$ cat src/rtl/sqrt_recon_if.sv
// rtl/sqrt_recon_if.sv - operand/result bundle between a sqrt-result source and the reconstructor
interface sqrt_recon_if #(
    parameter int N = 16
);
    logic           start;
    logic [N-1:0]   root;
    logic [N:0]     reminder;
    logic           busy;
    logic           complete;
    logic [2*N-1:0] a;
    logic           range_err;

    modport master (
        output start, root, reminder,
        input  busy, complete, a, range_err
    );

    modport slave (
        input  start, root, reminder,
        output busy, complete, a, range_err
    );
endinterface

$ cat src/rtl/sqrt_recon.sv
// rtl/sqrt_recon.sv - rebuilds a = root*root + reminder with a bit-serial shift-add multiplier
module sqrt_recon #(
    parameter int N = 16
) (
    input  logic       clk_i,
    input  logic       rst_i,
    sqrt_recon_if.slave bus
);
    localparam int CW = $clog2(N) + 1;

    typedef enum logic [1:0] {
        S_IDLE = 2'd0,
        S_MUL  = 2'd1,
        S_ADD  = 2'd2,
        S_DONE = 2'd3
    } state_t;

    state_t          state_q, state_d;
    logic [N-1:0]    mcand_q, mcand_d;
    logic [N-1:0]    mplier_q, mplier_d;   // also serves as the latched root for the range test
    logic [N:0]      rem_q, rem_d;
    logic [2*N-1:0]  acc_q, acc_d;
    logic [CW-1:0]   cnt_q, cnt_d;
    logic [2*N-1:0]  a_q, a_d;
    logic            err_q, err_d;

    // State and datapath registers; reset wins over any operation in flight
    always_ff @(posedge clk_i) begin
        if (rst_i) begin
            state_q  <= S_IDLE;
            mcand_q  <= '0;
            mplier_q <= '0;
            rem_q    <= '0;
            acc_q    <= '0;
            cnt_q    <= '0;
            a_q      <= '0;
            err_q    <= 1'b0;
        end else begin
            state_q  <= state_d;
            mcand_q  <= mcand_d;
            mplier_q <= mplier_d;
            rem_q    <= rem_d;
            acc_q    <= acc_d;
            cnt_q    <= cnt_d;
            a_q      <= a_d;
            err_q    <= err_d;
        end
    end

    // Next state: accept in IDLE/DONE, one multiplier bit per MUL cycle, final add in ADD
    always_comb begin
        state_d  = state_q;
        mcand_d  = mcand_q;
        mplier_d = mplier_q;
        rem_d    = rem_q;
        acc_d    = acc_q;
        cnt_d    = cnt_q;
        a_d      = a_q;
        err_d    = err_q;
        unique case (state_q)
            S_IDLE, S_DONE: begin
                if (bus.start) begin
                    mcand_d  = bus.root;
                    mplier_d = bus.root;
                    rem_d    = bus.reminder;
                    acc_d    = '0;
                    cnt_d    = '0;
                    state_d  = S_MUL;
                end
            end
            S_MUL: begin
                if (mcand_q[0]) begin
                    acc_d = acc_q + ({{N{1'b0}}, mplier_q} << cnt_q);
                end
                mcand_d = mcand_q >> 1;
                cnt_d   = cnt_q + 1'b1;
                if (cnt_q == CW'(N - 1)) begin
                    state_d = S_ADD;
                end
            end
            S_ADD: begin
                // An illegal remainder may carry out of 2N bits; the wrap is intentional
                a_d     = acc_q + {{(N-1){1'b0}}, rem_q};
                err_d   = rem_q > {mplier_q, 1'b0};
                state_d = S_DONE;
            end
            default: state_d = S_IDLE;
        endcase
    end

    assign bus.busy      = (state_q == S_MUL) || (state_q == S_ADD);
    assign bus.complete  = (state_q == S_DONE);
    assign bus.a         = a_q;
    assign bus.range_err = err_q;
endmodule

$ cat src/flat_wrapper.sv
// flat-port wrapper written by rule: the top's interface ports become plain ports
module sqrt_recon_flat 
#(
    parameter int N = 16
)
  (clk_i, rst_i, bus_start, bus_root, bus_reminder, bus_busy, bus_complete, bus_a, bus_range_err);
  sqrt_recon_if #(.N(N)) bus_i ();
  input  logic clk_i;
  input  logic rst_i;
  input wire logic [$bits(bus_i.start)-1:0] bus_start;
  input wire logic [$bits(bus_i.root)-1:0] bus_root;
  input wire logic [$bits(bus_i.reminder)-1:0] bus_reminder;
  output wire logic [$bits(bus_i.busy)-1:0] bus_busy;
  output wire logic [$bits(bus_i.complete)-1:0] bus_complete;
  output wire logic [$bits(bus_i.a)-1:0] bus_a;
  output wire logic [$bits(bus_i.range_err)-1:0] bus_range_err;
  assign bus_i.start = bus_start;
  assign bus_i.root = bus_root;
  assign bus_i.reminder = bus_reminder;
  assign bus_busy = bus_i.busy;
  assign bus_complete = bus_i.complete;
  assign bus_a = bus_i.a;
  assign bus_range_err = bus_i.range_err;
  sqrt_recon #(.N(N)) u_core (.clk_i(clk_i), .rst_i(rst_i), .bus(bus_i));
endmodule
$ cat config.mk
export PLATFORM = asap7
export DESIGN_NAME = sqrt_recon_flat
export DESIGN_NICKNAME = d
export VERILOG_FILES = /design/src/rtl/sqrt_recon_if.sv /design/src/rtl/sqrt_recon.sv /design/src/flat_wrapper.sv
export SDC_FILE = /design/constraint.sdc
export NUM_CORES = 1
export LEC_CHECK = 0
export BUFFER_PORTS_ARGS = -buffer_cell BUFx2_ASAP7_75t_R
export CORE_ASPECT_RATIO = 1.4
export CORE_UTILIZATION = 40
export CORNER = BC
export DETAILED_ROUTE_END_ITERATION = 16
export PLACE_DENSITY = 0.64
export REMOVE_ABC_BUFFERS = 1
export SYNTH_ARGS = -nofsm -noshare
export SYNTH_HDL_FRONTEND = slang
export SYNTH_SLANG_ARGS = --single-unit
export TNS_END_PERCENT = 30
$ cat constraint.sdc
# times in ps, capacitances in fF
create_clock -name clk_i -period 532 [get_ports clk_i]
set_clock_uncertainty 15 [all_clocks]
set_input_delay 106.4 -clock clk_i [delete_from_list [all_inputs] [get_ports clk_i]]
set_output_delay 106.4 -clock clk_i [all_outputs]
set_load 5 [all_outputs]
$ cat asap7_excerpts/config.mk
# Some lines of asap7/config.mk
# A value set with ?= is a default, which the design's own settings replace.
export DONT_USE_CELLS          = *x1p*_ASAP7* *xp*_ASAP7*
export DONT_USE_CELLS          += SDF* ICG*
export PLACE_DENSITY ?= 0.60
export MIN_ROUTING_LAYER       ?= M2
export MIN_CLK_ROUTING_LAYER   ?= M4
export MAX_ROUTING_LAYER       ?= M7
$ cat asap7_excerpts/tech.lef
# Some lines of asap7/lef/asap7_tech_1x_201209.lef
LAYER M1
  TYPE ROUTING ;
  DIRECTION VERTICAL ;
  PITCH 0.036 ;
  WIDTH 0.018 ;
END M1
LAYER M2
  TYPE ROUTING ;
  DIRECTION HORIZONTAL ;
  WIDTH 0.018 ;
  PITCH 0.045 0.036 ;
END M2
LAYER M3
  TYPE ROUTING ;
  DIRECTION VERTICAL ;
  PITCH 0.036 ;
  WIDTH 0.018 ;
END M3
LAYER M4
  TYPE ROUTING ;
  DIRECTION HORIZONTAL ;
  PITCH 0.048 ;
  WIDTH 0.024 ;
END M4
LAYER M5
  TYPE ROUTING ;
  DIRECTION VERTICAL ;
  PITCH 0.048 ;
  WIDTH 0.024 ;
END M5
LAYER M6
  TYPE ROUTING ;
  DIRECTION HORIZONTAL ;
  PITCH 0.064 ;
  WIDTH 0.032 ;
END M6
LAYER M7
  TYPE ROUTING ;
  DIRECTION VERTICAL ;
  PITCH 0.064 ;
  WIDTH 0.032 ;
  TYPE ROUTING ;
  DIRECTION VERTICAL ;
END M7
# Some lines of asap7/lef/asap7sc7p5t_28_R_1x_220121a.lef
SITE asap7sc7p5t
  CLASS CORE ;
  SIZE 0.054 BY 0.270 ;
END asap7sc7p5t
$ cat asap7_excerpts/setRC.tcl
# Some lines of asap7/setRC.tcl
# kohm/um and fF/um, for estimates until the routed wires are extracted.
set_layer_rc -layer M2 -resistance 4.62311E-02 -capacitance 1.84542E-01
set_layer_rc -layer M3 -resistance 3.63251E-02 -capacitance 1.53955E-01
set_layer_rc -layer M4 -resistance 2.03083E-02 -capacitance 1.89434E-01
set_layer_rc -layer M5 -resistance 1.93005E-02 -capacitance 1.71593E-01
set_layer_rc -layer M6 -resistance 1.18619E-02 -capacitance 1.76146E-01
set_layer_rc -layer M7 -resistance 1.25311E-02 -capacitance 1.47030E-01
set_wire_rc -signal -resistance 3.23151E-02 -capacitance 1.73323E-01
set_wire_rc -clock -resistance 5.13971E-02 -capacitance 1.44549E-01
$ cat asap7_excerpts/cells.lib
/* An excerpt, not the whole library; the values are those that the flow read. Cells: for some kinds
   of gate, the type with the most instances after synthesis (run 1). Some cells of the worst setup
   path after layout (run 1) are included. Some of that path's arcs have their delay table, in full.
   Of an arc's conditions, only those that set its delay on the path are kept. All files have the
   units and conditions of the first. Everything else is left out. */
/* asap7/lib/NLDM/asap7sc7p5t_AO_RVT_FF_nldm_211120.lib.gz */
library (asap7sc7p5t_AO_RVT_FF_nldm_211120) {
  delay_model : table_lookup;
  capacitive_load_unit (1,ff);
  leakage_power_unit : "1pW";
  time_unit : "1ps";
  voltage_unit : "1V";
  nom_temperature : 0;
  nom_voltage : 0.77;
  operating_conditions (PVT_0P77V_0C) {
    process : 1;
    temperature : 0;
    voltage : 0.77;
  }
  lu_table_template (delay_template_7x7_x1) {
    variable_1 : input_net_transition;
    variable_2 : total_output_net_capacitance;
  }
  cell (AO32x2_ASAP7_75t_R) {
    area : 0.13122;
    pin (Y) {
      direction : output;
      function : "(A1 * A2 * A3) + (B1 * B2)";
      max_capacitance : 92.16;
      timing () {
        related_pin : "A2";
        timing_sense : positive_unate;
        timing_type : combinational;
        when : "(A1 * A3 * B1 * !B2)";
        cell_fall (delay_template_7x7_x1) {
          index_1 ("5, 10, 20, 40, 80, 160, 320");
          index_2 ("1.44, 2.88, 5.76, 11.52, 23.04, 46.08, 92.16");
          values ( \
            "25.2397, 28.0937, 32.6931, 40.4505, 54.4627, 81.4543, 135.025", \
            "26.4298, 29.2855, 33.9029, 41.6421, 55.6737, 82.6739, 136.239", \
            "28.7691, 31.6288, 36.2382, 44.0109, 58.0331, 85.0307, 138.59", \
            "33.257, 36.0419, 40.6573, 48.4105, 62.4141, 89.3452, 142.904", \
            "40.1301, 43.0797, 47.8789, 55.776, 69.876, 96.9567, 150.491", \
            "50.7673, 54.0746, 59.1068, 67.3082, 81.6119, 108.779, 162.333", \
            "67.461, 71.0082, 76.4614, 84.9817, 99.5687, 126.788, 180.374" \
          );
        }
      }
    }
    pin (A1) {
      direction : input;
      capacitance : 0.561922;
    }
    pin (A2) {
      direction : input;
      capacitance : 0.469544;
    }
    pin (A3) {
      direction : input;
      capacitance : 0.517215;
    }
    pin (B1) {
      direction : input;
      capacitance : 0.487359;
    }
    pin (B2) {
      direction : input;
      capacitance : 0.443631;
    }
  }
}
/* asap7/lib/NLDM/asap7sc7p5t_INVBUF_RVT_FF_nldm_220122.lib.gz */
library (asap7sc7p5t_INVBUF_RVT_FF_nldm_211120) {
  cell (INVx1_ASAP7_75t_R) {
    area : 0.04374;
    leakage_power () {
      value : 32.6162;
    }
    pin (Y) {
      direction : output;
      function : "!A";
      max_capacitance : 46.08;
    }
    pin (A) {
      direction : input;
      capacitance : 0.683716;
    }
  }
}
/* asap7/lib/NLDM/asap7sc7p5t_OA_RVT_FF_nldm_211120.lib.gz */
library (asap7sc7p5t_OA_RVT_FF_nldm_211120) {
  lu_table_template (delay_template_7x7_x1) {
    variable_1 : input_net_transition;
    variable_2 : total_output_net_capacitance;
  }
  cell (OA211x2_ASAP7_75t_R) {
    area : 0.11664;
    leakage_power () {
      value : 109.87;
    }
    pin (Y) {
      direction : output;
      function : "(A1 * B * C) + (A2 * B * C)";
      max_capacitance : 92.16;
      timing () {
        related_pin : "B";
        timing_sense : positive_unate;
        timing_type : combinational;
        when : "(A1 * A2 * C)";
        cell_fall (delay_template_7x7_x1) {
          index_1 ("5, 10, 20, 40, 80, 160, 320");
          index_2 ("1.44, 2.88, 5.76, 11.52, 23.04, 46.08, 92.16");
          values ( \
            "25.5709, 28.4498, 33.0229, 40.6906, 54.6497, 81.6411, 135.344", \
            "27.1545, 30.0301, 34.6137, 42.2793, 56.2518, 83.2508, 136.919", \
            "30.2822, 33.1619, 37.7473, 45.4664, 59.4371, 86.4662, 140.152", \
            "37.2423, 40.0897, 44.6696, 52.339, 66.1468, 93.1346, 146.809", \
            "48.6831, 51.7503, 56.5542, 64.3494, 78.3568, 105.297, 158.872", \
            "65.2794, 68.6959, 73.9071, 82.1731, 96.3258, 123.216, 176.919", \
            "90.0987, 93.9446, 99.7867, 108.586, 123.282, 150.49, 204.032" \
          );
        }
      }
    }
    pin (A1) {
      direction : input;
      capacitance : 0.541166;
    }
    pin (A2) {
      direction : input;
      capacitance : 0.570419;
    }
    pin (B) {
      direction : input;
      capacitance : 0.437017;
    }
    pin (C) {
      direction : input;
      capacitance : 0.447261;
    }
  }
}
/* asap7/lib/NLDM/asap7sc7p5t_SIMPLE_RVT_FF_nldm_211120.lib.gz */
library (asap7sc7p5t_SIMPLE_RVT_FF_nldm_250407) {
  lu_table_template (delay_template_7x7) {
    variable_1 : input_net_transition;
    variable_2 : total_output_net_capacitance;
  }
  cell (OR3x2_ASAP7_75t_R) {
    area : 0.10206;
    pin (Y) {
      direction : output;
      function : "(A) + (B) + (C)";
      max_capacitance : 92.16;
      timing () {
        related_pin : "C";
        timing_sense : positive_unate;
        timing_type : combinational;
        cell_fall (delay_template_7x7) {
          index_1 ("5, 10, 20, 40, 80, 160, 320");
          index_2 ("1.44, 2.88, 5.76, 11.52, 23.04, 46.08, 92.16");
          values ( \
            "24.4282, 27.352, 32.0677, 39.999, 54.1627, 81.231, 134.858", \
            "25.3237, 28.2422, 32.9567, 40.8896, 55.0685, 82.1443, 135.765", \
            "27.023, 29.9376, 34.6591, 42.5824, 56.7753, 83.8553, 137.487", \
            "29.9781, 32.9546, 37.7433, 45.7129, 59.8987, 86.976, 140.602", \
            "34.5943, 37.6557, 42.5685, 50.7063, 65.0995, 92.2696, 145.905", \
            "42.199, 45.4343, 50.6399, 58.895, 73.4605, 100.756, 154.493", \
            "55.0278, 58.5305, 64.044, 72.8799, 87.8003, 115.302, 169.005" \
          );
        }
      }
    }
    pin (A) {
      direction : input;
      capacitance : 0.654571;
    }
    pin (B) {
      direction : input;
      capacitance : 0.613134;
    }
    pin (C) {
      direction : input;
      capacitance : 0.643408;
    }
  }
}
/* asap7/lib/NLDM/asap7sc7p5t_SEQ_RVT_FF_nldm_220123.lib */
library (asap7sc7p5t_SEQ_RVT_FF_nldm_220123) {
  cell (DFFHQNx1_ASAP7_75t_R) {
    area : 0.2916;
    leakage_power () {
      value : 150.698;
    }
    pin (QN) {
      direction : output;
      function : "IQN";
      max_capacitance : 46.08;
    }
    pin (CLK) {
      direction : input;
      capacitance : 0.52201;
    }
    pin (D) {
      direction : input;
      capacitance : 0.62135;
    }
    ff (IQN,IQNN) {
      clocked_on : "CLK";
      next_state : "!D";
    }
  }
}
---- After elaboration in Yosys (flattened, before gate mapping) ----
Index checks and enable logic that the tools add are counted.
word-level totals
  flip-flop bits (word level) ............. 121
  word-level logic and storage cells ...... 38
  output and inout port bits .............. 35
operators by class
  add/sub/neg operators ................... 3
  $lt $le $gt $ge ......................... 1
  equality and inequality tests ........... 7
  multiplexer cells ....................... 10
  shift operators ......................... 1
  reduce and logical (&&, ||, !) cells .... 8
operators by type and width
  operator                                                                  count
  32-bit two-way mux                                                        2
  32-bit case mux with 2 select lines                                       1
  32-bit by 17-bit adder with 32-bit output                                 1
  32-bit adder                                                              1
  16-bit case mux with 2 select lines                                       1
  16-bit by 5-bit << shifter with 32-bit output                             1
  17-bit > comparator                                                       1
  16-bit two-way mux                                                        1
  5-bit case mux with 2 select lines                                        1
  2-bit case mux with 3 select lines                                        1
  2-bit AND reduction                                                       3
  5-bit by 1-bit adder with 5-bit output (second input constant)            1
  5-bit by 4-bit equality test with 1-bit output (second input constant)    1
  5-bit two-way mux                                                         1
  2-bit equality test (second input constant)                               2
  2-bit two-way mux                                                         2
  2-bit by 1-bit inequality test with 1-bit output (second input constant)  2
  3-bit AND reduction                                                       1
  2-bit by 1-bit equality test with 1-bit output (second input constant)    1
  2-bit zero test                                                           1
  2-bit inequality test (second input constant)                             1
  2-bit nonzero test                                                        1
  2-bit OR reduction                                                        1
  1-bit logical OR                                                          1

---- Logic depth before layout (Yosys ltp) ----
Gate-level depths: netlist (run 1).
  depth in word-level cells ............... 4
  gate-level depth with buffers ........... 18
  depth with buffers taken out ............ 16

---- Worst setup path after synthesis (run 1) ----
No wires, ideal clock.
  path type ............................... register to register
  start point ............................. register u_core.cnt_q[0]
  end point ............................... register u_core.acc_q[22]
  stages on the path, launching flop included .. 17
  data arrival time ....................... 400.1 ps
  library setup time ...................... 8.5 ps
  required time ........................... 508.5 ps
  setup slack ............................. 108.4 ps
  cells stage by stage .................... DFFHQNx1 -> INVx2 -> BUFx2 -> OR4x1 -> OR3x1 -> FAx1 -> AND3x1 -> OAI21x1 -> AND4x1 -> OR5x1 -> AO21x1 -> OA211x2 -> OA21x2 -> OA21x2 -> OR4x1 -> OA211x2 -> OA31x2
on the way
  longest elaborated chain between the ends .. 4
ends and longest elaborated chain
  element                                        RTL line          RTL
  start: declaration                             sqrt_recon.sv:23  logic [CW-1:0] cnt_q, cnt_d;
  start signal: assignment                       sqrt_recon.sv:44  cnt_q <= cnt_d;
  16-bit by 5-bit << shifter with 32-bit output  sqrt_recon.sv:73  acc_d = acc_q + ({{N{1'b0}}, mplier_q} << cnt_q);
  32-bit adder                                   sqrt_recon.sv:73
  32-bit two-way mux                             sqrt_recon.sv:72  if (mcand_q[0]) begin
  32-bit case mux with 2 select lines            sqrt_recon.sv:60  unique case (state_q)
  end signal: assignment                         sqrt_recon.sv:34  acc_q <= '0;
  end signal: assignment                         sqrt_recon.sv:43  acc_q <= acc_d;
  end: declaration                               sqrt_recon.sv:22  logic [2*N-1:0] acc_q, acc_d;
No other way between the ends. The select of a mux whose other input is x is not followed.
A chain may end at the register's enable or synchronous reset.

---- Final worst setup path (run 1) ----
  start point ............................. register u_core.cnt_q[1]
  end point ............................... register u_core.acc_q[28]
Same word-level chain as after synthesis.

---- Use of the excerpt's cells after synthesis (run 1) ----
cells by type
  library cell                   count  area (um^2)
  OA211x2                        125    14.580
  DFFHQNx1                       121    35.284
  INVx1                          117    5.118
  OR3x2                          2      0.204
  AO32x2                         1      0.131
  types not in the excerpt (42)  1,022  111.202
  total                          1,388  166.518

---- Cell delays on the worst setup path of the routed design (run 1) ----
Extracted parasitics: loads include the wires, and delays are computed at the effective capacitance, not at the whole load.
start of the path
  path type ............................... register to register
  launch clock arrival .................... 59.9 ps
arcs
  library cell  arc      edge in and out  input wire delay (ps)  input slew (ps)  load (fF)  cell delay (ps)  arrival at the output (ps)
  DFFHQNx1      CLK->QN  rise->rise       0.0                    9.6              3.77       46.7             106.6
  BUFx3         A->Y     rise->rise       0.2                    31.6             49.28      57.6             164.4
  NAND2x1       B->Y     rise->fall       6.1                    111.4            1.56       16.2             186.7
  OA211x2       B->Y     fall->fall       0.1                    26.1             5.42       38.9             225.8
  OR3x2         C->Y     fall->fall       0.7                    23.9             4.95       33.6             260.1
  AO32x2        A2->Y    fall->fall       0.5                    20.6             3.62       32.6             293.3
  NOR2x1        B->Y     fall->rise       0.8                    16.9             5.28       21.5             315.5
  XNOR2x2       B->Y     rise->fall       0.4                    35.7             5.42       35.9             351.8
  OR4x1         D->Y     fall->fall       0.3                    19.7             2.18       32.9             385.1
  OR5x1         A->Y     fall->fall       0.1                    17.8             0.76       27.9             413.2
  OA211x2       B->Y     fall->fall       0.1                    11.5             5.42       34.3             447.6
  AO21x1        A1->Y    fall->fall       0.4                    21.6             0.65       18.7             466.7
  AO22x1        A2->Y    fall->fall       0.1                    7.1              1.58       20.8             487.6
  NAND3x1       A->Y     fall->rise       0.1                    12.4             0.73       9.3              497.0
end of the path
  data arrival time ....................... 497.1 ps
  required time ........................... 562.8 ps
  setup slack ............................. 65.7 ps

==> metrics.md, run 1 <==
| Metric | Value |
|---|---|
| GRT Util Overall | `around 10%` |
| Setup slack after layout | `65.68 ps` |
| Post-route DRC | `0` |
| Final period utilization | `just under 90%` |
| Total clock sinks | `roughly 120` |
| Most used cell, CP | `OA211x2` |
| Worst Setup Start Kind | `register` |
| Top cells by area, synth | `DFFHQNx1 (21%), OA211x2 (8.8%), XNOR2x2 (6.3%), NAND2x1 (4.8%), AO21x1 (4.5%)` |
| Dpl ws | `74.37 ps` |
| Post-cts resize count | `0` |
| Root buf cell | `BUFx8` |
| Combinational share of power | `18.2%` |
| Die height | `26.14 microns` |
| Maxcap violations | `0` |
| CTS tree | `done` |
| Rel. slew slack | `18.61%` |
| CTS Buf Count | `17` |
| Buf+Inv Stages, Crit Path | `1` |
| Share of flip-flops with an asynchronous set or reset | `0%` |
| Synth top area share | `about a fifth` |
| Worst slew pin tran | `between 200 and 300 ps` |
| Unique masters post-synth | `47` |
| Net Sw Frac | `between 20% and 30%` |
| Row cnt | `just under 90` |
| Crit-path leading delay family | `compound AO/OA/AOI/OAI gates` |
| Core ar. | `412.6 sq um` |
| Cell Area, Synth | `166.5 sq um` |
| Hold_ws | `24.57 ps` |
| Port bufs | `70` |
| Sequential share of the synthesized area | `21.19%` |
| Net Sw Power | `0.0003339 W` |
| Total gr overflow | `0` |
| Ports | `71` |
| Dominant cell by count in the synthesized netlist | `OA211x2` |
| Min Tclk post-route | `466.3 ps` |
| Synth warnings | `1` |
| Worst vdd ir | `3791 uV` |
| # H-tree levels | `4` |
| Pwr dens | `roughly 7100 nW/um^2` |
| RD Place Congestion | `0.6337` |
| Status | `finished, final reports clean` |
| Critical Path AT | `497 ps` |
| Reg2Reg Depth | `13` |
| Seq pwr share | `30.3%` |
| Wirelength per Cell | `2.660 microns` |
| Hold-fix buffers, CTS | `0` |
| Area leader, netlist | `DFFHQNx1` |
| Placed Area | `approximately 170 sq um` |
| Slew Limit Fails | `0` |
| Cells along the critical path | `BUFx3 > NAND2x1 > OA211x2 > OR3x2 > AO32x2 > NOR2x1 > XNOR2x2 > OR4x1 > OR5x1 > OA211x2 > AO21x1 > AO22x1 > NAND3x1` |
| Setup Crit Path Kind | `reg2reg` |
| Clock Latency Late Sink | `just over 60 ps` |
| Via density | `8.302` |
| N_diodes | `0` |
| Synth Register Bits | `121` |
| Leakage | `~130 nW` |
| DIE AREA | `503.0 sq um` |
| Worst Path Required | `563 ps` |
| Fmax | `2144 MHz` |
| CTS clk-pin slew, worst paths | `10 ps` |
| Crit-path max FO | `58` |
| Final setup fails | `0` |
| Postcts setup bufs | `0` |
| CP max-delay cell | `BUFx3` |
| Final Net Count | `1423` |
| Internal power of the cells | `0.0009267 W` |
| Largest net degree at the start of global routing | `89` |
| DRT iter0 DRCs | `~300` |
| DR vias | `13080` |
| Synth Flop Type | `DFFHQNx1` |
| Detailed placement HPWL | `approximately 3200 microns` |
| Clock group share of total power | `about half` |
| Syn-to-layout area delta | `7.346%` |
| Crit path depth | `13` |
| RSZ-0062 raised after global routing | `false` |
| Longest Clk Path Bufs | `2` |
| Drt pass-1 iters | `4` |
| Worst stage delay on the critical path | `58 ps` |
| Fraction of layout cells with a size suffix above 1 | `43.81%` |
| Synth top cells by count | `OA211x2 (125), DFFHQNx1 (121), INVx1 (117)` |
| HP Class | `reg2reg` |
| Routed Antenna Nets | `0` |
| Hold path cells | `1` |
| Initial cell density of the core | `40.35%` |
| Nature of the critical path endpoint | `register` |
| First-pass GRT wire length | `6317 microns` |
| Cells after Synth | `1388` |
| WL final | `4189 microns` |
| Hold Vio Cnt, Final | `0` |
| Mean Syn Cell Area | `0.1200 sq um` |
| Vias in the first global route | `11660` |
| Post-route cell area | `178.8 sq um` |
| Die width | `19.24 microns` |
-- cells in the final DEF, fill, tap and decap left out, drive strengths merged, types with 11 or more instances in the layout --
cell type,n
AND2,74
AND3,55
AND4,15
AO21,86
AO22,13
AO32,14
AOI21,31
AOI211,21
BUF,113
DFFHQN,121
INV,125
MAJ,40
NAND2,94
NAND3,15
NOR2,37
OA21,69
OA211,125
OAI21,24
OR2,53
OR3,68
OR4,31
OR5,11
XNOR2,67
XOR2,19
-- layout make-up --
type	count	area, sq um
clock buffer	26	8.194
clock inverter	6	0.8019
fill	2007	233.9
inverter	120	5.307
multi-input combinational	1037	117.4
sequential	121	35.28
tap	178	5.190
timing repair buffer	87	6.590
-- stage by stage --
| stage | setup TNS [ps] | total power [W] | util, % | std cells |
|---|---|---|---|---|
| 6_report | 0 | 0.001261 | 43.32 | 1575 |
| 5_1_grt | 0 | 0.001288 | 43.32 | 1575 |
| 4_1_cts | 0 | 0.001265 | 43.32 | 1575 |
| 3_5_place_dp | 0 | 0.0006182 | 41.14 | 1543 |
| 3_3_place_gp | 0 | 0.0006170 | 41.14 | 1543 |
| 2_1_floorplan | -25.34 | 0.0005789 | - | 1278 |
-- worst register-to-register path: cells and delay by family (launching register included) --
| family | cells | stage delay (ps) |
|---|---|---|
| and+or+nand+nor | 6 | 150 |
| AOI/OAI and AO/OA | 5 | 147 |
| buffers and inverters | 1 | 58 |
| DFF | 1 | 47 |
| xor gates and xnor gates | 1 | 36 |
-- sequential cells by signal (all words and copies together), names as in the netlist --
signal / cells
u_core.cnt_q: 5
u_core.state_q: 2
u_core.mcand_q: 16
u_core.acc_q: 32
u_core.rem_q: 17
u_core.mplier_q: 16
u_core.bus.a: 32
u_core.bus.range_err: 1
-- worst paths after layout --
kind	startpoint	to	slack, ps
hold reg to reg	u_core.mcand_q[11]	u_core.mcand_q[11]	25
setup reg to reg	u_core.cnt_q[1]	u_core.acc_q[28]	66
setup / recovery	u_core.cnt_q[1]	u_core.acc_q[28]	66
hold / removal	u_core.mcand_q[11]	u_core.mcand_q[11]	25
-- cell families (layout without fill, tap and decap cells) --
kind of cell,after synthesis,in the layout,synth area share (%)
xor gates and xnor gates,86,86,8.300
and+or+nand+nor,459,459,25.67
DFF,121,121,21.19
buffers and inverters,230,239,8.318
AOI/OAI and AO/OA,449,449,33.00
adders and majority gates,43,43,3.520
-- layer usage --
| metal | wire length, microns | vias to the layer above | track usage (%) |
|---|---|---|---|
| M6 | 0 | 2 | 0 |
| M2 | 1492 | 7344 | 21.01 |
| M5 | 151 | 2 | 3.048 |
| M4 | 308 | 82 | 1.986 |
| M7 | 2 | - | 0 |
| M1 | - | 4974 | - |
| M3 | 2235 | 671 | 22.24 |
-- power by group through the flow --
stage	combinational, W	clock, W	sequential, W
detailed placement	0.000227	0	0.000392
CTS	0.000227	0.000655	0.000382
finish	0.000229	0.000650	0.000382
floorplan	0.000189	0	0.000390
global placement	0.000226	0	0.000391
global route	0.000236	0.000669	0.000383
(Power assumes the default switching activity.)
==> run 2: changes to the inputs <==
Settings changed: CELL_PAD_IN_SITES_DETAIL_PLACEMENT from default to 0, CELL_PAD_IN_SITES_GLOBAL_PLACEMENT from default to 1, PLACE_DENSITY 0.64 to 0.76.
==> metrics.md, run 2 (synthesized netlist as in run 1, its figures left out) <==
| Metric | Value |
|---|---|
| Status | `finished, final reports clean` |
| HP Class | `reg2reg` |
| Most frequent cells in the layout | `OA211x2 (125), DFFHQNx1 (121), INVx1 (116)` |
| Crit-path leading delay family | `compound AO/OA/AOI/OAI gates` |
| Most used cell, CP | `OA211x2` |
| Root buf cell | `BUFx8` |
| N_diodes | `0 (unchanged)` |
| Largest net degree at the start of global routing | `89 (unchanged)` |
| Post-route DRC | `0 (unchanged)` |
| Final Net Count | `1425 (+0.14%)` |
| Drt pass-1 iters | `4 (unchanged)` |
| Hold path start | `u_core.mcand_q[6]` |
| Worst stage delay on the critical path | `49 ps (-8 ps)` |
| Fill count | `2066 (+2.9%)` |
| Hold Vio Cnt, Final | `0 (unchanged)` |
| Rel. slew slack | `21.73% (+3.1 points)` |
| CP startpoint | `u_core.cnt_q[1]` |
| Buf+Inv Stages, Crit Path | `1 (unchanged)` |
| Worst slew pin tran | `250.5 ps (-9.988 ps)` |
| DIE AREA | `503.0 sq um (unchanged)` |
| Worst r2r src | `u_core.cnt_q[1]` |
| Min Tclk post-route | `457.3 ps (-8.974 ps)` |
| Clock Latency Late Sink | `61 ps (about the same)` |
| CTS Buf Count | `17 (unchanged)` |
| Slew Limit Fails | `0 (unchanged)` |
| Pwr dens | `6633 nW/um^2 (-6.0%)` |
| Hold-fix buffers, CTS | `0 (unchanged)` |
| Postcts setup bufs | `0 (unchanged)` |
| Worst Path Required | `564 ps (about the same)` |
| Longest Clk Path Bufs | `2 (unchanged)` |
| Die width | `19.24 microns (unchanged)` |
| Register-to-register setup slack | `75 ps (+9 ps)` |
| Total clock sinks | `121 (unchanged)` |
| Ports | `71 (unchanged)` |
| RSZ-0062 raised after global routing | `false` |
| RD Place Congestion | `0.6385 (+0.76%)` |
| Via density | `8.269 (-0.39%)` |
| Initial cell density of the core | `40.35% (unchanged)` |
| DRT iter0 DRCs | `326 (+11%)` |
| Crit-path max FO | `44 (-24%)` |
| Leakage | `126.3 nW (-0.92%)` |
| WL final | `4278 microns (+2.1%)` |
| Placed Area | `169.9 sq um (+0.10%)` |
| CTS clk-pin slew, worst paths | `10 ps (about the same)` |
| CP max-delay cell | `BUFx3` |
| Nature of the critical path endpoint | `register` |
| Setup Crit Path Kind | `reg2reg` |
| Cells along the critical path | `BUFx3 > NAND2x1 > OA211x2 > OR3x2 > AO32x2 > NOR2x1 > XNOR2x2 > OR4x1 > OR5x1 > OA211x2 > AO21x1 > AO22x1 > NAND3x1` |
| Fraction of layout cells with a size suffix above 1 | `43.89% (+0.080 points)` |
| Detailed placement HPWL | `3306 microns (+2.1%)` |
| Wirelength per Cell | `2.713 microns (+2.0%)` |
| Core ar. | `412.6 sq um (unchanged)` |
| CTS tree | `done` |
| # H-tree levels | `4 (unchanged)` |
| Commonest non-fill, non-tap cell in the layout | `OA211x2` |
| Row cnt | `89 (unchanged)` |
| Total gr overflow | `0 (unchanged)` |
| Worst vdd ir | `3798 uV (+0.17%)` |
| Vias in the first global route | `11650 (-0.094%)` |
| Post-route cell area | `177.5 sq um (-0.71%)` |
| First-pass GRT wire length | `6428 microns (+1.8%)` |
| Critical Path AT | `489 ps (-8 ps)` |
| Die height | `26.14 microns (unchanged)` |
| Worst Setup Start Kind | `register` |
| GRT Util Overall | `10.27% (+0.24 points)` |
| Routed Antenna Nets | `0 (unchanged)` |
| Maxcap violations | `0 (unchanged)` |
| Final Util | `43.01% (-0.31 points)` |
| DR vias | `13040 (-0.27%)` |
| Port bufs | `70 (unchanged)` |
| Fmax | `2187 MHz (+2.0%)` |
| Syn-to-layout area delta | `6.584%` |
| Final period utilization | `85.97% (-1.7 points)` |
| Post-cts resize count | `0 (unchanged)` |
| Final setup fails | `0 (unchanged)` |
==> run 2: cell count changes in the layout (fill, tap and decap cells not counted) <==
cell          previous run  this run
BUFx24                   5         2
BUFx4f                   2         3
INVx6                    2         1
BUFx12                   2         1
INVx5                    1         3
CKINVDCx5p33             1         0
BUFx2                   70        73
BUFx3                   17        19
==> run 2: stage by stage <==
step	std cells	hold WS, ps	setup slack (ps)	power (W)	setup TNS (ps)
after detailed placement	1545	24.47	79.06	0.0006185	0
final	1577	24.86	74.66	0.001177	0
after floorplan	1278	22.96	-16.22	0.0005789	-25.34
after global placement	1545	24.42	86.30	0.0006174	0
after CTS	1577	25.25	77.05	0.001181	0
after global routing	1577	26.75	64.88	0.001205	0
==> run 2: power breakdown <==
part | internal, W | switching (W)
clock | 0.000378 | 0.000188
combinational | 0.000112 | 0.000116
sequential | 0.000361 | 0.0000217
total | 0.000851 | 0.000326
==> run 2: final timing paths <==
path                  endpoint  cells after the start
min reg2reg  u_core.mcand_q[6]                      1
max           u_core.acc_q[28]                     13
min          u_core.mcand_q[6]                      1
max reg2reg   u_core.acc_q[28]                     13
==> run 2: area by class of cell <==
| cell class | count | area (sq um) | area share (%) |
|---|---|---|---|
| multi-input cells | 1037 | 117.4 | 66.14 |
| clock inverters | 6 | 0.5686 | 0.3204 |
| inverters | 120 | 5.307 | 2.990 |
| flip-flops and latches | 121 | 35.28 | 19.88 |
| repair buffers | 89 | 6.765 | 3.812 |
| clock buffers | 26 | 6.984 | 3.935 |
| well taps | 178 | 5.190 | 2.925 |
==> run 2: layer usage <==
| layer | wire length (microns) | track usage (%) | vias to the layer above |
|---|---|---|---|
| M3 | 2352 | 23.39 | 659 |
| M7 | 0 | 0 | - |
| M6 | 0 | 0 | 0 |
| M2 | 1535 | 21.42 | 7308 |
| M5 | 119 | 2.804 | 0 |
| M1 | - | - | 4977 |
| M4 | 271 | 1.586 | 96 |
==> run 3: changes to the inputs <==
Settings changed: ABC_AREA from default to 1.
==> metrics.md, run 3 <==
| Metric | Value |
|---|---|
| Status | `finished, final reports clean` |
| Syn-to-layout area delta | `6.790%` |
| Setup slack after layout | `94.19 ps (+19.53 ps)` |
| Vias in the first global route | `12330 (+5.8%)` |
| Synth Register Bits | `121 (unchanged)` |
| Via density | `7.069 (-15%)` |
| CP max-delay cell | `DFFHQNx1` |
| Dominant cell by count in the synthesized netlist | `INVx1` |
| DR vias | `12840 (-1.5%)` |
| Worst vdd ir | `3129 uV (-18%)` |
| Leakage | `129.3 nW (+2.4%)` |
| Rel. slew slack | `21.01% (-0.72 points)` |
| Sequential share of the synthesized area | `19.51% (-1.7 points)` |
| Synth Flop Type | `DFFHQNx1` |
| Combinational share of power | `20.1% (+0.7 points)` |
| DIE AREA | `542.3 sq um (+7.8%)` |
| Hold path cells | `1 (unchanged)` |
| GRT Util Overall | `10.14% (-0.13 points)` |
| Worst slew pin tran | `252.8 ps (+2.312 ps)` |
| Die height | `27.16 microns (+3.9%)` |
| RSZ-0062 raised after global routing | `false` |
| Initial cell density of the core | `40.60% (+0.25 points)` |
| Nature of the critical path endpoint | `register` |
| Dpl ws | `99.06 ps (+20.00 ps)` |
| RD Place Congestion | `0.6434 (+0.77%)` |
| # H-tree levels | `4 (unchanged)` |
| Hold-fix buffers, CTS | `0 (unchanged)` |
| HP Class | `reg2reg` |
| Hold Vio Cnt, Final | `0 (unchanged)` |
| Core ar. | `445.3 sq um (+7.9%)` |
| WL final | `4443 microns (+3.9%)` |
| Setup Crit Path Kind | `reg2reg` |
| Detailed placement HPWL | `3656 microns (+11%)` |
| Unique masters post-synth | `46 (-2.1%)` |
| Worst Setup Start Kind | `register` |
| Total clock sinks | `121 (unchanged)` |
| Critical Path AT | `466 ps (-23 ps)` |
| Final period utilization | `82.30% (-3.7 points)` |
| Routed Antenna Nets | `0 (unchanged)` |
| Postcts setup bufs | `0 (unchanged)` |
| Mean Syn Cell Area | `0.1137 sq um (-5.2%)` |
| Row cnt | `92 (+3.4%)` |
| Clock group share of total power | `47.7% (-0.4 points)` |
| Cells along the critical path | `INVx2 > NOR2x1 > INVx1 > OAI21x1 > OAI21x1 > NAND2x1 > NOR2x1 > NAND2x2 > INVx1 > NAND2x1 > NOR3x1 > NOR3x1 > OAI21x1 > AOI21x1` |
| Cells after Synth | `1590 (+15%)` |
| Ports | `71 (unchanged)` |
| Final Net Count | `1659 (+16%)` |
| Synth top area share | `19.51% (-1.7 points)` |
| Die width | `19.97 microns (+3.8%)` |
| Commonest non-fill, non-tap cell in the layout | `INVx1` |
| Crit-path max FO | `13 (-70%)` |
| Crit path depth | `14 (+1)` |
| Post-cts resize count | `0 (unchanged)` |
| Min Tclk post-route | `437.8 ps (-19.53 ps)` |
| Area leader, netlist | `DFFHQNx1` |
| Post-layout power | `0.001183 W (+0.47%)` |
| Final Util | `43.36% (+0.35 points)` |
| DRT iter0 DRCs | `142 (-56%)` |
| Synth top cells by count | `INVx1 (213), AOI21x1 (183), NAND2x1 (170)` |
| Crit-path leading delay family | `simple AND/OR/NAND/NOR gates` |
| Largest net degree at the start of global routing | `70 (-21%)` |
| Final setup TNS | `0 ps (unchanged)` |
| Drt pass-1 iters | `3 (-1)` |
| Buf+Inv Stages, Crit Path | `3 (+2)` |
| Final setup fails | `0 (unchanged)` |
| Seq pwr share | `32.2% (-0.3 points)` |
| CTS tree | `done` |
| Share of flip-flops with an asynchronous set or reset | `0% (unchanged)` |
| CTS clk-pin slew, worst paths | `10 ps (about the same)` |
| Net Sw Power | `0.0003559 W (+9.2%)` |
| CTS Buf Count | `17 (unchanged)` |
| Register-to-register setup slack | `94 ps (+20 ps)` |
| Hold_ws | `22.26 ps (-2.600 ps)` |
| Clock Latency Late Sink | `62 ps (about the same)` |
| Internal power of the cells | `0.0008267 W (-2.9%)` |
| Most used cell, CP | `OAI21x1` |
| Most frequent cells in the layout | `INVx1 (212), AOI21x1 (183), NAND2x1 (170)` |
| Synth warnings | `1 (unchanged)` |
| Pwr dens | `6125 nW/um^2 (-7.7%)` |
| N_diodes | `0 (unchanged)` |
| Cell Area, Synth | `180.8 sq um (+8.6%)` |
| Root buf cell | `BUFx8` |
| Slew Limit Fails | `0 (unchanged)` |
| Wirelength per Cell | `2.445 microns (-9.9%)` |
| Worst Path Required | `560 ps (-4 ps)` |
| Maxcap violations | `0 (unchanged)` |
| Reg2Reg Depth | `14 (+1)` |
| Top cells by area, synth | `DFFHQNx1 (20%), AOI21x1 (12%), OAI21x1 (9.5%), NAND2x1 (8.2%), OA21x2 (8.0%)` |
| Port bufs | `70 (unchanged)` |
| Total gr overflow | `0 (unchanged)` |
| Fmax | `2284 MHz (+4.5%)` |
| First-pass GRT wire length | `6816 microns (+6.0%)` |
| Net Sw Frac | `30.09% (+2.4 points)` |
| Fraction of layout cells with a size suffix above 1 | `30.07% (-14 points)` |
| Post-route DRC | `0 (unchanged)` |
| Longest Clk Path Bufs | `2 (unchanged)` |
| Worst stage delay on the critical path | `89 ps (+39 ps)` |
| Fill count | `2317 (+12%)` |
## run 3: kinds of logic (layout without fill, tap and decap cells)
| group | after synthesis | in the layout | share of synthesized area, % |
|---|---|---|---|
| AND/OR/NAND/NOR | 508 | 508 | 28.27 |
| XOR/XNOR | 81 | 81 | 7.200 |
| AO/OA/AOI/OAI | 570 | 570 | 34.70 |
| flip-flops | 121 | 121 | 19.51 |
| adder cells (fa/ha/maj) | 7 | 7 | 0.6289 |
| buffers and inverters | 303 | 346 | 9.692 |
## run 3: stage by stage
stage,instances,instance area [sq um]
final,1817,193.1
after global routing,1817,193.1
after CTS,1817,193.1
after detailed placement,1785,185.4
after global placement,1785,185.4
after floorplan,1517,173.7
## run 3: worst paths after layout
kind	from	end
min reg2reg	u_core.bus.a[2]	u_core.bus.a[2]
max reg2reg	u_core.cnt_q[3]	u_core.acc_q[26]
min	u_core.bus.a[2]	u_core.bus.a[2]
max	u_core.cnt_q[3]	u_core.acc_q[26]
## run 3: area by class of cell
class | count | area, sq um | share of cell area, %
clock buffer | 22 | 6.561 | 3.398
clock inverter | 10 | 1.137 | 0.5889
inverter | 230 | 10.41 | 5.391
multi-input combinational | 1166 | 128.0 | 66.29
sequential | 121 | 35.28 | 18.27
tap | 184 | 5.365 | 2.779
timing repair buffer | 84 | 6.328 | 3.277
## run 3: power groups by stage
stage               Clock [W]  Sequential [W]  Combinational [W]
detailed placement          0        0.000390           0.000238
CTS                  0.000569        0.000381           0.000238
finish               0.000564        0.000381           0.000238
floorplan                   0        0.000392           0.000199
global route         0.000584        0.000381           0.000248
global placement            0        0.000390           0.000237
## run 3: per-layer routing
layer | GRT usage, % | wire length, microns
M2 | 20.73 | 1629
M3 | 23.42 | 2450
M4 | 1.782 | 230
M5 | 2.563 | 125
M6 | 0.03423 | 5
M7 | 0.06211 | 2
